## src/rtl/fifo_uart_tx.sv

```systemverilog
// fifo_uart_tx: drains FIFO words and sends each as a UART frame (start, data LSB first, optional parity, stop)
module fifo_uart_tx #(
  parameter int DATA_WIDTH   = 8,
  parameter int CLKS_PER_BIT = 16
) (
  input  logic                  CLK,
  input  logic                  RST,
  input  logic                  i_fifo_empty,
  input  logic [DATA_WIDTH-1:0] i_fifo_rdata,
  output logic                  o_fifo_rinc,
  input  logic                  i_par_en,
  input  logic                  i_par_typ,
  output logic                  o_tx_out,
  output logic                  o_busy
);
  localparam int CW = $clog2(CLKS_PER_BIT);
  localparam int IW = DATA_WIDTH > 1 ? $clog2(DATA_WIDTH) : 1;
  typedef enum logic [2:0] {IDLE, START, DATA, PARITY, STOP} state_t;
  state_t                state;
  logic [CW-1:0]         cnt;
  logic [IW-1:0]         idx;
  logic [DATA_WIDTH-1:0] shreg;
  logic [DATA_WIDTH-1:0] shr_nxt;
  logic                  par_bit;
  logic                  par_en_q;
  logic                  last;
  logic                  take;
  // bit-period end, next shifted word, and whether this edge pops a new word
  always_comb begin
    last    = cnt == CW'(CLKS_PER_BIT - 1);
    shr_nxt = shreg >> 1;
    take    = !i_fifo_empty && (state == IDLE || (state == STOP && last));
  end
  // frame sequencer; capturing a word also pulses the read strobe for the following cycle
  always_ff @(posedge CLK) begin
    if (RST) begin
      state       <= IDLE;
      cnt         <= '0;
      idx         <= '0;
      shreg       <= '0;
      par_bit     <= 1'b0;
      par_en_q    <= 1'b0;
      o_tx_out    <= 1'b1;
      o_busy      <= 1'b0;
      o_fifo_rinc <= 1'b0;
    end else if (take) begin
      state       <= START;
      cnt         <= '0;
      shreg       <= i_fifo_rdata;
      par_en_q    <= i_par_en;
      par_bit     <= ^i_fifo_rdata ^ i_par_typ;
      o_tx_out    <= 1'b0;
      o_busy      <= 1'b1;
      o_fifo_rinc <= 1'b1;
    end else begin
      o_fifo_rinc <= 1'b0;
      cnt         <= (state == IDLE || last) ? '0 : cnt + 1'b1;
      if (last) begin
        case (state)
          START: begin
            state    <= DATA;
            idx      <= '0;
            o_tx_out <= shreg[0];
          end
          DATA: begin
            if (idx == IW'(DATA_WIDTH - 1)) begin
              state    <= par_en_q ? PARITY : STOP;
              o_tx_out <= par_en_q ? par_bit : 1'b1;
            end else begin
              idx      <= idx + 1'b1;
              shreg    <= shr_nxt;
              o_tx_out <= shr_nxt[0];
            end
          end
          PARITY: begin
            state    <= STOP;
            o_tx_out <= 1'b1;
          end
          STOP: begin
            state    <= IDLE;
            o_tx_out <= 1'b1;
            o_busy   <= 1'b0;
          end
          default: begin
            state    <= IDLE;
            o_tx_out <= 1'b1;
            o_busy   <= 1'b0;
          end
        endcase
      end
    end
  end
endmodule
```

## config.mk

```make
export PLATFORM = asap7
export DESIGN_NAME = fifo_uart_tx
export DESIGN_NICKNAME = d
export VERILOG_FILES = /design/src/rtl/fifo_uart_tx.sv
export SDC_FILE = /design/constraint.sdc
export NUM_CORES = 1
export LEC_CHECK = 0
export ABC_CLOCK_PERIOD_IN_PS = 420
export BUFFER_PORTS_ARGS = -buffer_cell BUFx4_ASAP7_75t_R
export CAP_MARGIN = 20
export CORE_MARGIN = 2
export CORE_UTILIZATION = 45
export CORNER = TC
export CTS_CLUSTER_SIZE = 40
export DETAILED_ROUTE_END_ITERATION = 10
export PLACE_DENSITY = 0.66
export SLEW_MARGIN = 20
export SYNTH_ARGS = -nofsm -noshare
export SYNTH_HDL_FRONTEND = slang
export SYNTH_SLANG_ARGS = --single-unit
```

## constraint.sdc

```tcl
# times in ps, capacitances in fF
create_clock -name CLK -period 420 [get_ports CLK]
set_clock_uncertainty 10 [all_clocks]
set_input_delay 42 -clock CLK [delete_from_list [all_inputs] [get_ports CLK]]
set_output_delay 42 -clock CLK [all_outputs]
set_load 5 [all_outputs]
```

## asap7_excerpts/config.mk

```make
# Some lines of asap7/config.mk
# The design's config.mk overrides what is set with ?=.
export DONT_USE_CELLS          = *x1p*_ASAP7* *xp*_ASAP7*
export DONT_USE_CELLS          += SDF* ICG*
export PLACE_DENSITY ?= 0.60
export MIN_ROUTING_LAYER       ?= M2
export MIN_CLK_ROUTING_LAYER   ?= M4
export MAX_ROUTING_LAYER       ?= M7
```

## asap7_excerpts/tech.lef

```lef
# Some lines of asap7/lef/asap7_tech_1x_201209.lef
LAYER M1
  TYPE ROUTING ;
  DIRECTION VERTICAL ;
  PITCH 0.036 ;
  WIDTH 0.018 ;
END M1
LAYER M2
  TYPE ROUTING ;
  DIRECTION HORIZONTAL ;
  WIDTH 0.018 ;
  PITCH 0.045 0.036 ;
END M2
LAYER M3
  TYPE ROUTING ;
  DIRECTION VERTICAL ;
  PITCH 0.036 ;
  WIDTH 0.018 ;
END M3
LAYER M4
  TYPE ROUTING ;
  DIRECTION HORIZONTAL ;
  PITCH 0.048 ;
  WIDTH 0.024 ;
END M4
LAYER M5
  TYPE ROUTING ;
  DIRECTION VERTICAL ;
  PITCH 0.048 ;
  WIDTH 0.024 ;
END M5
LAYER M6
  TYPE ROUTING ;
  DIRECTION HORIZONTAL ;
  PITCH 0.064 ;
  WIDTH 0.032 ;
END M6
LAYER M7
  TYPE ROUTING ;
  DIRECTION VERTICAL ;
  PITCH 0.064 ;
  WIDTH 0.032 ;
  TYPE ROUTING ;
  DIRECTION VERTICAL ;
END M7
# Some lines of asap7/lef/asap7sc7p5t_28_R_1x_220121a.lef
SITE asap7sc7p5t
  CLASS CORE ;
  SIZE 0.054 BY 0.270 ;
END asap7sc7p5t
```

## asap7_excerpts/setRC.tcl

```tcl
# Some lines of asap7/setRC.tcl
# kohm/um and fF/um, for estimates until the routed wires are extracted.
set_layer_rc -layer M2 -resistance 4.62311E-02 -capacitance 1.84542E-01
set_layer_rc -layer M3 -resistance 3.63251E-02 -capacitance 1.53955E-01
set_layer_rc -layer M4 -resistance 2.03083E-02 -capacitance 1.89434E-01
set_layer_rc -layer M5 -resistance 1.93005E-02 -capacitance 1.71593E-01
set_layer_rc -layer M6 -resistance 1.18619E-02 -capacitance 1.76146E-01
set_layer_rc -layer M7 -resistance 1.25311E-02 -capacitance 1.47030E-01
set_wire_rc -signal -resistance 3.23151E-02 -capacitance 1.73323E-01
set_wire_rc -clock -resistance 5.13971E-02 -capacitance 1.44549E-01
```

## asap7_excerpts/cells.lib

```liberty
/* An excerpt, not the whole library; the values are those that the flow read. Cells: for some kinds
   of gate, the type with the most total area after synthesis of the first run. Some cells of the
   worst setup path after layout of the first run are included. Delay tables are given for some arcs
   of that path, cut to the rows and columns near its slews and loads. Of an arc's conditions, only
   those that set its delay on the path are kept. Further tables are examples, with their first few
   index points only. Units and nominal conditions, the same in each file, are given once. Other
   cells, attributes and tables are omitted. */
/* asap7/lib/NLDM/asap7sc7p5t_OA_RVT_TT_nldm_211120.lib.gz */
library (asap7sc7p5t_OA_RVT_TT_nldm_211120) {
  delay_model : table_lookup;
  capacitive_load_unit (1,ff);
  leakage_power_unit : "1pW";
  time_unit : "1ps";
  voltage_unit : "1V";
  nom_temperature : 25;
  nom_voltage : 0.7;
  operating_conditions (PVT_0P7V_25C) {
    process : 1;
    temperature : 25;
    voltage : 0.7;
  }
  lu_table_template (delay_template_7x7_x1) {
    variable_1 : input_net_transition;
    variable_2 : total_output_net_capacitance;
  }
  power_lut_template (power_template_7x7_x1) {
    variable_1 : input_transition_time;
    variable_2 : total_output_net_capacitance;
  }
  cell (OA211x2_ASAP7_75t_R) {
    area : 0.11664;
    leakage_power () {
      value : 158.446;
    }
    pin (Y) {
      direction : output;
      function : "(A1 * B * C) + (A2 * B * C)";
      timing () {
        related_pin : "B";
        timing_sense : positive_unate;
        timing_type : combinational;
        when : "(A1 * !A2 * C)";
        cell_rise (delay_template_7x7_x1) {
          index_1 ("10, 20, 40");
          index_2 ("1.44, 2.88");
          values ( \
            "28.1596, 32.3016", \
            "30.5514, 34.6914", \
            "35.2752, 39.3389" \
          );
        }
      }
      internal_power () {
        related_pin : "C";
        when : "(!A1 * A2 * B)";
        rise_power (power_template_7x7_x1) {
          index_1 ("5, 10");
          index_2 ("1.44, 2.88, 5.76");
          values ( \
            "0.182451, 0.188444, 0.196101", \
            "0.18054, 0.186668, 0.194851" \
          );
        }
      }
    }
    pin (A1) {
      direction : input;
      capacitance : 0.488092;
      rise_capacitance : 0.483123;
      fall_capacitance : 0.488092;
    }
    pin (A2) {
      direction : input;
      capacitance : 0.516908;
      rise_capacitance : 0.516651;
      fall_capacitance : 0.516908;
    }
    pin (B) {
      direction : input;
      capacitance : 0.393812;
      rise_capacitance : 0.393812;
      fall_capacitance : 0.387549;
    }
    pin (C) {
      direction : input;
      capacitance : 0.404454;
      rise_capacitance : 0.404454;
      fall_capacitance : 0.395856;
    }
  }
  cell (OA21x2_ASAP7_75t_R) {
    area : 0.10206;
    pin (Y) {
      direction : output;
      function : "(A1 * B) + (A2 * B)";
      timing () {
        related_pin : "A2";
        timing_sense : positive_unate;
        timing_type : combinational;
        cell_rise (delay_template_7x7_x1) {
          index_1 ("5, 10, 20");
          index_2 ("1.44, 2.88");
          values ( \
            "20.4887, 24.1613", \
            "21.9589, 25.6327", \
            "25.0815, 28.7889" \
          );
        }
      }
    }
    pin (A1) {
      direction : input;
      capacitance : 0.554684;
      rise_capacitance : 0.547145;
      fall_capacitance : 0.554684;
    }
    pin (A2) {
      direction : input;
      capacitance : 0.584891;
      rise_capacitance : 0.583924;
      fall_capacitance : 0.584891;
    }
    pin (B) {
      direction : input;
      capacitance : 0.572654;
      rise_capacitance : 0.572654;
      fall_capacitance : 0.565111;
    }
  }
}
/* asap7/lib/NLDM/asap7sc7p5t_SEQ_RVT_TT_nldm_220123.lib */
library (asap7sc7p5t_SEQ_RVT_TT_nldm_220123) {
  lu_table_template (delay_template_7x7) {
    variable_1 : input_net_transition;
    variable_2 : total_output_net_capacitance;
  }
  power_lut_template (passive_power_template_7x1) {
    variable_1 : input_transition_time;
  }
  cell (DFFHQNx1_ASAP7_75t_R) {
    area : 0.2916;
    leakage_power () {
      value : 229.737;
    }
    pin (QN) {
      direction : output;
      function : "IQN";
      timing () {
        related_pin : "CLK";
        timing_sense : non_unate;
        timing_type : rising_edge;
        cell_fall (delay_template_7x7) {
          index_1 ("20, 40, 80");
          index_2 ("1.44, 2.88, 5.76");
          values ( \
            "55.6394, 63.9543, 76.3841", \
            "61.2689, 69.5821, 82.014", \
            "69.0054, 77.3232, 89.7627" \
          );
        }
      }
    }
    pin (CLK) {
      direction : input;
      capacitance : 0.474736;
      rise_capacitance : 0.474467;
      fall_capacitance : 0.474736;
      internal_power () {
        when : "(!D * !QN)";
        fall_power (passive_power_template_7x1) {
          index_1 ("5, 10");
          values ( \
            "0.573837, 0.570405" \
          );
        }
      }
    }
    pin (D) {
      direction : input;
      capacitance : 0.558822;
      rise_capacitance : 0.558822;
      fall_capacitance : 0.555706;
    }
    ff (IQN,IQNN) {
      clocked_on : "CLK";
      next_state : "!D";
    }
  }
}
/* asap7/lib/NLDM/asap7sc7p5t_SIMPLE_RVT_TT_nldm_211120.lib.gz */
library (asap7sc7p5t_SIMPLE_RVT_TT_nldm_211120) {
  lu_table_template (delay_template_7x7_x1) {
    variable_1 : input_net_transition;
    variable_2 : total_output_net_capacitance;
  }
  cell (AND3x1_ASAP7_75t_R) {
    area : 0.08748;
    leakage_power () {
      value : 100.76;
    }
    pin (Y) {
      direction : output;
      function : "(A * B * C)";
    }
    pin (A) {
      direction : input;
      capacitance : 0.589755;
      rise_capacitance : 0.589102;
      fall_capacitance : 0.589755;
    }
    pin (B) {
      direction : input;
      capacitance : 0.553015;
      rise_capacitance : 0.553015;
      fall_capacitance : 0.541101;
    }
    pin (C) {
      direction : input;
      capacitance : 0.55229;
      rise_capacitance : 0.55229;
      fall_capacitance : 0.539277;
    }
  }
  cell (NAND2x1_ASAP7_75t_R) {
    area : 0.08748;
    pin (Y) {
      direction : output;
      function : "(!A) + (!B)";
      timing () {
        related_pin : "B";
        timing_sense : negative_unate;
        timing_type : combinational;
        cell_rise (delay_template_7x7_x1) {
          index_1 ("80, 160, 320");
          index_2 ("0.72, 1.44");
          values ( \
            "24.1527, 30.6965", \
            "33.4962, 42.2914", \
            "47.5216, 58.9688" \
          );
        }
      }
    }
    pin (A) {
      direction : input;
      capacitance : 0.990183;
      rise_capacitance : 0.990183;
      fall_capacitance : 0.953971;
    }
    pin (B) {
      direction : input;
      capacitance : 0.990331;
      rise_capacitance : 0.988843;
      fall_capacitance : 0.990331;
    }
  }
  cell (OR4x1_ASAP7_75t_R) {
    area : 0.10206;
    pin (Y) {
      direction : output;
      function : "(A) + (B) + (C) + (D)";
      timing () {
        related_pin : "A";
        timing_sense : positive_unate;
        timing_type : combinational;
        cell_fall (delay_template_7x7_x1) {
          index_1 ("40, 80, 160");
          index_2 ("0.72, 1.44");
          values ( \
            "40.6072, 44.657", \
            "49.3428, 53.5045", \
            "62.3564, 66.7744" \
          );
        }
      }
    }
    pin (A) {
      direction : input;
      capacitance : 0.596175;
      rise_capacitance : 0.596175;
      fall_capacitance : 0.592498;
    }
    pin (B) {
      direction : input;
      capacitance : 0.551855;
      rise_capacitance : 0.541074;
      fall_capacitance : 0.551855;
    }
    pin (C) {
      direction : input;
      capacitance : 0.547777;
      rise_capacitance : 0.537029;
      fall_capacitance : 0.547777;
    }
    pin (D) {
      direction : input;
      capacitance : 0.567232;
      rise_capacitance : 0.554792;
      fall_capacitance : 0.567232;
    }
  }
  cell (OR5x1_ASAP7_75t_R) {
    area : 0.11664;
    pin (Y) {
      direction : output;
      function : "(A) + (B) + (C) + (D) + (E)";
      timing () {
        related_pin : "D";
        timing_sense : positive_unate;
        timing_type : combinational;
        cell_fall (delay_template_7x7_x1) {
          index_1 ("5, 10, 20");
          index_2 ("11.52, 23.04");
          values ( \
            "88.8618, 127.063", \
            "90.048, 128.197", \
            "92.0576, 130.219" \
          );
        }
      }
    }
    pin (A) {
      direction : input;
      capacitance : 0.516661;
      rise_capacitance : 0.516661;
      fall_capacitance : 0.515297;
    }
    pin (B) {
      direction : input;
      capacitance : 0.469667;
      rise_capacitance : 0.458156;
      fall_capacitance : 0.469667;
    }
    pin (C) {
      direction : input;
      capacitance : 0.468006;
      rise_capacitance : 0.456165;
      fall_capacitance : 0.468006;
    }
    pin (D) {
      direction : input;
      capacitance : 0.468636;
      rise_capacitance : 0.457041;
      fall_capacitance : 0.468636;
    }
    pin (E) {
      direction : input;
      capacitance : 0.505944;
      rise_capacitance : 0.493509;
      fall_capacitance : 0.505944;
    }
  }
}
```

## Word-level counts from Yosys, hierarchy flattened

Index checks and enable logic that the tools add are counted.

- Bits of input ports: 13
- Register bits: 23
- Logic and storage cells: 63
- Output and inout port bits: 3

- Multiplexer cells: 20
- Reductions and logical operators: 18
- Bitwise operators: 2
- Add/sub/neg operators: 2
- Equal/unequal tests: 11

Operator list:

| kind | number |
|---|---|
| 8-bit 2-to-1 mux | 4 |
| 1-bit 2-to-1 mux | 10 |
| 3-bit 2-to-1 mux | 3 |
| 3-bit one-hot mux with 3 select lines | 1 |
| 8-bit XOR reduction | 1 |
| 3-bit by 2-bit == test with 1-bit output, second input constant | 2 |
| 3-bit == test, second input constant | 2 |
| 2-bit != test, second input constant | 3 |
| 3-bit one-hot mux with 2 select lines | 1 |
| 2-bit AND reduction | 3 |
| 2-bit nonzero test | 3 |
| 3-bit OR reduction | 2 |
| 4-bit by 1-bit adder with 4-bit output, second input constant | 1 |
| 4-bit == test, second input constant | 1 |
| 4-bit AND reduction | 1 |
| 3-bit by 1-bit adder with 3-bit output, second input constant | 1 |
| 3-bit by 1-bit == test with 1-bit output, second input constant | 1 |
| 3-bit zero test | 1 |
| 3-bit != test, second input constant | 1 |
| 3-bit AND reduction | 1 |
| 1-bit logical AND | 2 |
| 1-bit logical OR | 2 |
| 2-bit by 1-bit != test with 1-bit output, second input constant | 1 |
| 1-bit one-hot mux with 2 select lines | 1 |
| other kinds (4) | 4 |

## Depth between registers and ports, before layout

Gate-level depths: netlist of the first run.

- Depth after elaboration: 6
- Depth in mapped cells: 8
- Depth with buffers taken out: 5

## Least setup slack after synthesis of the first run

OpenSTA, ideal clock, no wires.

- Path type: register -> register
- Start: register cnt[0]
- End: register shreg[6]
- Setup time: 18.1 ps
- Path buffers: 3
- Clock period less this slack: 304.3 ps
- Path slack: 115.7 ps
- Arrival time: 276.2 ps
- Required time: 391.9 ps
- Cell stages (with the launch flop): 9
- Cell sequence: DFFHQNx1 > OR4x1 > BUFx6f > OR5x1 > BUFx6f > BUFx12f > NAND2x1 > OA211x2 > OA21x2

- Word-level cells in the longest chain between the ends: 6
- Elaborated cells between the ends (all ways): 9
- Classes of those cells: 2 x eq/ne; 1 x mux; 6 x reduce/logical

Ends and longest elaborated chain:

| item | line | text |
|---|---|---|
| start: declaration | 20 | `logic [CW-1:0] cnt;` |
| start signal: assignment | 57 | `cnt <= (state == IDLE \|\| last) ? '0 : cnt + 1'b1;` |
| 4-bit == test (*) | 30 | `last = cnt == CW'(CLKS_PER_BIT - 1);` |
| 1-bit logical AND | 32 | `take = !i_fifo_empty && (state == IDLE \|\| (state == STOP && last));` |
| 1-bit logical OR | 32 |  |
| 1-bit logical AND | 32 |  |
| 2-bit != test (no source line) or 2-bit nonzero test (tied branches) | - |  |
| 3-bit AND reduction (no source line) | - |  |
| end signal: assignment | 49 | `shreg <= i_fifo_rdata;` |
| end signal: assignment | 71 | `shreg <= shr_nxt;` |
| end: declaration | 22 | `logic [DATA_WIDTH-1:0] shreg;` |

Every way passes the cells marked *; elsewhere a longest branch is shown, timed or not.
A chain may end at the register's enable or synchronous reset.

## Worst setup path after layout of the first run

- Start: register cnt[0]
- End: register shreg[2]

Same word-level chain as after synthesis.

## Use of the excerpt's cells after synthesis of the first run

Instances and area:

| cell | number | total area (um^2) |
|---|---|---|
| DFFHQNx1 | 23 | 6.707 |
| OA211x2 | 13 | 1.516 |
| AND3x1 | 16 | 1.400 |
| NAND2x1 | 14 | 1.225 |
| OA21x2 | 12 | 1.225 |
| OR5x1 | 2 | 0.233 |
| OR4x1 | 2 | 0.204 |
| types not in the excerpt (17) | 61 | 5.934 |
| total | 143 | 18.444 |

## Worst setup path after layout of the first run, arc by arc

With extracted wires. A load is pins plus wire; the timer also models wire resistance, so a delay can differ from the table's value at that load.

- Path type: register -> register
- Launch clock arrival: 49.9 ps

Arc by arc:

| cell | pins | edges | wire delay to the input (ps) | slew at the input (ps) | load capacitance (fF) | arc delay (ps) |
|---|---|---|---|---|---|---|
| DFFHQNx1 | CLK to QN | rise to fall | 0.0 | 42.9 | 4.46 | 76.7 |
| OR4x1 | A to Y | fall to fall | 0.3 | 47.4 | 1.42 | 46.1 |
| OR5x1 | D to Y | fall to fall | 0.2 | 19.5 | 13.87 | 98.8 |
| NAND2x1 | B to Y | fall to rise | 1.5 | 109.2 | 0.72 | 27.6 |
| OA211x2 | B to Y | rise to rise | 0.1 | 29.4 | 0.66 | 30.5 |
| OA21x2 | A2 to Y | rise to rise | 0.0 | 14.3 | 0.63 | 21.2 |

- Arrival time: 352.9 ps
- Required time: 448.1 ps
- Path slack: 95.2 ps

==> results of run 1 <==
[cells in the mapped netlist]
| library cell | number |
|---|---|
| BUFx2 | 3 |
| NOR3x1 | 1 |
| OR5x1 | 2 |
| AOI211x1 | 2 |
| DFFHQNx1 | 23 |
| AOI21x1 | 1 |
| INVx1 | 17 |
| OA21x2 | 12 |
| NOR2x1 | 4 |
| NAND2x1 | 14 |
| AND4x1 | 2 |
| OA211x2 | 13 |
| BUFx6f | 2 |
| OAI21x1 | 2 |
| OR4x1 | 2 |
| OR3x1 | 2 |
| XOR2x2 | 3 |
| OR2x2 | 1 |
| AO21x1 | 4 |
| BUFx3 | 1 |
| AND3x1 | 16 |
| AND2x2 | 8 |
| XNOR2x2 | 7 |
| BUFx12f | 1 |
[kinds of logic (layout without fill, tap and decap cells)]
kind of cell              after synthesis  count (layout)  share of synthesized area
DFF                                    23              23                      0.364
AOI/OAI and AO/OA                      34              34                      0.206
xor gates and xnor gates               10              10                     0.0870
buffers and inverters                  24              39                     0.0870
and+or+nand+nor                        52              52                      0.257
[registers in the layout (all words and copies together) (netlist names)]
register / cells
idx: 3
par_bit: 1
o_tx_out: 1
cnt: 4
o_busy: 1
o_fifo_rinc: 1
state: 3
shreg: 8
par_en_q: 1
[area by class of cell]
class                      count  area, um2
fill                         217       17.9
multi-input combinational     96       10.1
sequential                    23       6.71
timing repair buffer          18       1.78
tap                           46       1.34
inverter                      17      0.744
clock buffer                   4      0.656
[worst max-delay path by stage]
stage                to  slack [ps]  cells after the start
2_1_floorplan  shreg[6]         116                      8
3_3_place_gp   shreg[6]         109                      5
3_5_place_dp   shreg[2]         102                      5
4_1_cts        shreg[3]          97                      5
5_1_grt        shreg[2]          87                      5
6_report       shreg[2]          95                      5
[layout by cell type (no fill, tap or decap)]
cell type  synthesis  final
NOR2x1             4      4
NAND2x1           14     14
OR2x2              1      1
DFFHQNx1          23     23
OA21x2            12     12
AO21x1             4      4
XNOR2x2            7      7
INVx1             17     17
AOI21x1            1      1
AND2x2             8      8
BUFx3              1      2
OR5x1              2      2
XOR2x2             3      3
AND4x1             2      2
OA211x2           13     13
OAI21x1            2      2
AND3x1            16     16
NOR3x1             1      1
BUFx24             0      1
AOI211x1           2      2
BUFx4              0     15
OR4x1              2      2
BUFx2              3      4
OR3x1              2      2
[per-layer routing]
metal  vias up  part of all wire  GRT usage
M1         516                 -          -
M2         655              0.39     0.0829
M3          67              0.47     0.0712
M4          11             0.099     0.0209
M5           0             0.031    0.00868
M6           0                 0          0
M7           -                 0          0
[metrics by stage]
step                cell area [um2]   util  instances  hold WS (ps)
global placement               20.6  0.526        199          50.7
CTS                            21.4  0.544        204          11.0
floorplan                      18.4      -        143          27.7
finish                         21.4  0.544        204          12.1
detailed placement             20.6  0.526        199          51.8
global route                   21.4  0.544        204          11.2
[worst register-to-register path, stage delays in order (launching register included)]
cell and delay (ps):
DFFHQNx1 77, OR4x1 46, OR5x1 99, NAND2x1 29
OA211x2 31, OA21x2 21
[what timing repair did]
item,CTS,global route
setup endpoints to repair,0,0
endpoints found under the hold margin,2,0
setup buffers,0,0
hold buffers,1,0
[where the power goes]
group	internal (mW)	switching, mW
Sequential	0.0682	0.00227
Combinational	0.0176	0.0114
Clock	0.0310	0.0209
==> results.py, run 1 <==
metrics = {
    "route": {
        "dr.first_iter.drc_count": 39,
        "drt-total-wl_um": 323,
        "wl_per_cell_um": 1.58,
        "wl_m4_um": 32,
        "routed-wl-m3_um": 153,
        "drc_errors": 0,
        "dr.pass1.iters": 2,
        "wl_m2_um": 126,
        "viasPerCell": 6.12,
        "ant_nets": 0,
        "num_vias": 1249,
    },
    "timing": {
        "finalHoldViolCount": 0,
        "slew_headroom": 0.589,
        "min_period_ps": 325,
        "worst_slew_pin_slew_ps": 132,
        "finalCritPeriodShare": 0.773,
        "setup_tns_ps": 0,
        "setup_slack_ps": 95.2,
        "finalMaxSlewViolations": 0,
        "finalSetupViolCount": 0,
        "fmax_mhz": 3080,
        "rsz0062_at_grt": "false",
    },
    "global_routing": {
        "track_usage": 0.0377,
        "grt_pass1_wl_um": 535,
        "first_global_vias": 1114,
        "grt_max_degree": 17,
        "overflow": 0,
    },
    "setup_path": {
        "cp-startpoint": "cnt[0]",
        "crit_fanout": 16,
        "rr_startpoint": "cnt[0]",
        "path_class": "reg -> reg",
        "critPathMaxStageDelay_ps": 99,
        "crit_buf_inv": 0,
        "startpoint_type": "flip-flop",
        "worst_ep_arrival_time_ps": 353,
        "reg2reg_depth": 5,
        "cp-end-kind": "flip-flop",
        "cp_cell_sequence": "OR4x1, OR5x1, NAND2x1, OA211x2, OA21x2",
        "required_ps": 448,
        "ff2ff_setup_slack_ps": 95,
        "crit_path_top_delay_cell": "OR5x1",
        "critical-path-top-delay-family": "simple AND/OR/NAND/NOR gates",
        "r2r_end": "shreg[2]",
    },
    "floorplan": {
        "ios": 16,
        "dieArea_um2": 108,
        "die_x_um": 10.4,
        "core_area_um2": 39.2,
        "row_count": 23,
        "fp.dieH_um": 10.4,
        "start_util": 0.470,
    },
    "layout": {
        "diodes": 0,
        "nNetsFinal": 172,
        "area.growth.synth_to_final_pct": 15.8,
        "drive_gt1_frac": 0.418,
    },
    "min_path": {
        "min_path_type": "in -> reg",
        "hp-start": "RST",
        "whs_path_depth": 3,
        "hold_end": "idx[0]",
    },
    "logic_synthesis": {
        "synth.largest_area_cell": "DFFHQNx1",
        "synth_area_um2": 18.4,
        "syn_nets": 156,
        "ys_seq_area_frac": 0.364,
        "synth_top_cell_area_share": 0.364,
        "syn_inst": 143,
        "synthTopCellsByArea": "DFFHQNx1, OA211x2, AND3x1, NAND2x1, OA21x2",
        "ys_seq_elements": 23,
        "synth_cell_type_count": 24,
        "yosys_warnings": 1,
        "syn_avg_cell_area_um2": 0.129,
    },
    "flow_run": {
        "cap_violations": 0,
    },
    "clock_network": {
        "root_buffer": "BUFx2",
        "htreeDepth": 1,
        "cts_resized": 0,
        "numCtsBuffers": 3,
        "cts.path.max_buffers": 2,
        "clk_pin_slew_ps": 43,
        "insertion_delay_ps": 50,
        "clock-sinks": 23,
        "cts_tree": "built",
    },
    "power": {
        "peakVddDrop_uv": 2440,
        "p_leak_nw": 18.6,
        "finalPower_uw": 151,
        "power.density_nw_per_um2": 7090,
    },
    "place": {
        "numPortBuffers": 15,
        "post-place-ws_ps": 102,
        "hpwl_um": 247,
        "gp_congestion": 0.509,
    },
    "status": {
        "status": "finished, final reports clean",
    },
}
No activity file was read; power rests on OpenSTA's default activity.
==> run 2: changes to the inputs <==
--- a/config.mk
+++ b/config.mk
@@ -5,7 +5,8 @@
 export SDC_FILE = /design/constraint.sdc
 export NUM_CORES = 1
 export LEC_CHECK = 0
-export ABC_CLOCK_PERIOD_IN_PS = 420
+export ABC_AREA = 1
+export ABC_CLOCK_PERIOD_IN_PS = 305
 export BUFFER_PORTS_ARGS = -buffer_cell BUFx4_ASAP7_75t_R
 export CAP_MARGIN = 20
 export CORE_MARGIN = 2
@@ -13,7 +14,7 @@
 export CORNER = TC
 export CTS_CLUSTER_SIZE = 40
 export DETAILED_ROUTE_END_ITERATION = 10
-export PLACE_DENSITY = 0.66
+export PLACE_DENSITY = 0.65
 export SLEW_MARGIN = 20
 export SYNTH_ARGS = -nofsm -noshare
 export SYNTH_HDL_FRONTEND = slang
==> constraint.sdc (replaced) <==
# times in ps, capacitances in fF
create_clock -name CLK -period 305 [get_ports CLK]
set_clock_uncertainty 10 [all_clocks]
set_input_delay 30.5 -clock CLK [delete_from_list [all_inputs] [get_ports CLK]]
set_output_delay 30.5 -clock CLK [all_outputs]
set_load 5 [all_outputs]
==> run 2 against run 1 <==
Sequential share of layout area shrank 4.6 points; register-to-register slack lost 65 ps; first-iteration DRC count shrank 49%; via count grew 13%; non-clock buffer count grew 5; die area grew 8.4%; count of clock-buffer cells in the layout is the same; synthesized cell count grew 22%; flip-flop and latch count is the same; clock power grew 40%; maximum frequency grew 18%; combinational power grew 62%; critical endpoint is now shreg[6].
==> results.py, run 2 <==
metrics = {
    "logic_synthesis": {
        "synthAdderAreaFrac": 0,
        "synth_area_um2": 21.0,
        "synthTopCellsByCount": "INVx1, NOR2x1, DFFHQNx1, NAND2x1, OAI21x1",
        "synth_cell_type_count": 23,
        "synthTopCellsByArea": "DFFHQNx1, NOR2x1, OAI21x1, NAND2x1, AOI21x1",
        "yosys.area_share.simple": 0.329,
        "synth.largest_area_cell": "DFFHQNx1",
        "ys_seq_elements": 23,
        "yosys.area_share.xor_xnor": 0.0612,
        "synth_comb_area_leader": "simple AND/OR/NAND/NOR gates",
        "ys_async_sr_fraction": 0,
        "yosysMostFrequentCell": "INVx1",
        "synth_ff_type": "DFFHQNx1",
        "syn_avg_cell_area_um2": 0.121,
        "synth_top_cell_area_share": 0.320,
        "syn_inst": 174,
        "syn_nets": 187,
        "ys_seq_area_frac": 0.320,
        "yosys_warnings": 1,
        "synth_compound_area_frac": 0.218,
    },
    "status": {
        "status": "finished, final reports clean",
    },
    "route": {
        "num_vias": 1416,
        "ant_nets": 0,
        "drc_errors": 0,
        "viasPerCell": 5.73,
        "routed-wl-m3_um": 159,
        "wl_per_cell_um": 1.41,
        "drt-total-wl_um": 349,
        "dr.first_iter.drc_count": 20,
        "wl_m4_um": 28,
        "top_layer": "M5",
        "dr.pass1.iters": 2,
        "wl_m2_um": 148,
    },
    "floorplan": {
        "dieArea_um2": 117,
        "die_x_um": 10.8,
        "fp.dieH_um": 10.8,
        "ios": 16,
        "start_util": 0.480,
        "core_area_um2": 43.7,
        "row_count": 24,
    },
    "clock_network": {
        "cts_tree": "built",
        "cts.path.max_buffers": 2,
        "cts_resized": 0,
        "clk_pin_slew_ps": 46,
        "root_buffer": "BUFx2",
        "hold_buffers": 3,
        "numCtsBuffers": 3,
        "insertion_delay_ps": 52,
        "postCtsSetupBuffers": 0,
        "htreeDepth": 1,
        "clock-sinks": 23,
    },
    "timing": {
        "finalCritPeriodShare": 0.903,
        "setup_tns_ps": 0,
        "min_period_ps": 275,
        "finalMaxSlewViolations": 0,
        "slew_headroom": 0.794,
        "finalHoldViolCount": 0,
        "worst_slew_pin_slew_ps": 65.9,
        "fmax_mhz": 3630,
        "finalSetupViolCount": 0,
        "rsz0062_at_grt": "false",
        "fin_hold_ws_ps": 2.07,
    },
    "setup_path": {
        "startpoint_type": "flip-flop",
        "path_class": "reg -> reg",
        "cp-end-kind": "flip-flop",
        "r2r_end": "shreg[6]",
        "cpMostUsedCell": "NAND2x2",
        "required_ps": 333,
        "cp_cell_sequence": "NOR2x2, NAND2x2, INVx1, NAND2x2, INVx2, NAND2x1, AOI21x1, NOR2x1",
        "crit_fanout": 7,
        "rr_startpoint": "cnt[0]",
        "reg2reg_depth": 8,
        "worst_ep_arrival_time_ps": 303,
        "critPathMaxStageDelay_ps": 74,
        "ff2ff_setup_slack_ps": 30,
        "crit_path_top_delay_cell": "DFFHQNx1",
    },
    "min_path": {
        "hp-start": "RST",
        "whs_path_depth": 3,
        "hold_end": "o_busy",
        "min_path_type": "in -> reg",
    },
    "layout": {
        "drive_gt1_frac": 0.271,
        "diodes": 0,
        "area.growth.synth_to_final_pct": 19.2,
        "nNetsFinal": 213,
        "largest_register_ff_count": 8,
        "mostFrequentLayoutCell": "INVx1",
        "fillers": 242,
        "final_cell_mix": "INVx1, NOR2x1, DFFHQNx1",
        "top_register": "shreg",
        "top_regs": "shreg (8), cnt (4)",
    },
    "power": {
        "power.density_nw_per_um2": 8710,
        "p_leak_nw": 20.8,
        "peakVddDrop_uv": 2340,
    },
    "global_routing": {
        "grt_max_degree": 15,
        "overflow": 0,
        "first_global_vias": 1315,
        "grt_pass1_wl_um": 603,
        "track_usage": 0.0397,
    },
    "place": {
        "numPortBuffers": 15,
        "gp_congestion": 0.500,
        "hpwl_um": 290,
    },
    "flow_run": {
        "cap_violations": 0,
    },
}
==> run 2: cell count changes in the layout (fill, tap and decap cells not counted), sizes merged, moves of 9 or more <==
cell / previous run / this run
OA21: 12 / 3
OA211: 13 / 0
NOR2: 4 / 28
AOI21: 1 / 14
NAND2: 14 / 25
INV: 17 / 29
OAI21: 2 / 15
==> run 2: final cells by class <==
class / count / area [um2] / share of cell area
multi-input cells: 120 / 12.8 / 0.510
inverters: 29 / 1.30 / 0.0519
well taps: 48 / 1.40 / 0.0560
flip-flops and latches: 23 / 6.71 / 0.268
clock buffers: 4 / 0.656 / 0.0262
repair buffers: 23 / 2.19 / 0.0875
==> run 2: layer usage <==
layer	global-route usage	vias up
M3	0.0735	55
M7	0	-
M6	0	0
M4	0.0193	14
M1	-	596
M2	0.0921	751
M5	0.00796	0
==> run 2: worst max-delay path by stage <==
stage          startpoint       end  slack [ps]  cells past startpoint
4_1_cts            cnt[0]  shreg[6]          28                      8
6_report           cnt[0]  shreg[6]          30                      8
2_1_floorplan      cnt[0]  o_tx_out          27                      8
5_1_grt            cnt[0]  shreg[6]          13                      8
3_3_place_gp       cnt[0]    cnt[1]          32                      7
3_5_place_dp       cnt[0]    cnt[1]          29                      7
==> run 2: kinds of logic after synthesis <==
logic type                after synthesis
DFF                                    23
buffers and inverters                  31
and+or+nand+nor                        72
AOI/OAI and AO/OA                      40
xor gates and xnor gates                8
==> run 2: worst max-delay path, delay by kind of cell, from the launching register on <==
kind	cells	cell delay (ps)
AND/OR/NAND/NOR	5	108
flip-flops	1	74
buffers and inverters	2	54
AO/OA/AOI/OAI	1	12
==> run 2: report_power, final <==
group	total [mW]	switching, mW	internal [mW]
clock network	0.0723	0.0297	0.0426
logic	0.0470	0.0259	0.0211
registers	0.0986	0.00395	0.0947
total	0.218	0.0595	0.158
==> run 2: per-stage QoR <==
step           power [mW]   util  std cells  worst slack, ps  instance area, um2
2_1_floorplan       0.139      -        174             26.7                21.0
3_5_place_dp        0.149  0.552        240             29.4                24.1
6_report            0.218  0.572        247             29.7                25.0
5_1_grt             0.224  0.572        247             13.1                25.0
3_3_place_gp        0.149  0.552        240             31.9                24.1
4_1_cts             0.219  0.572        247             28.5                25.0
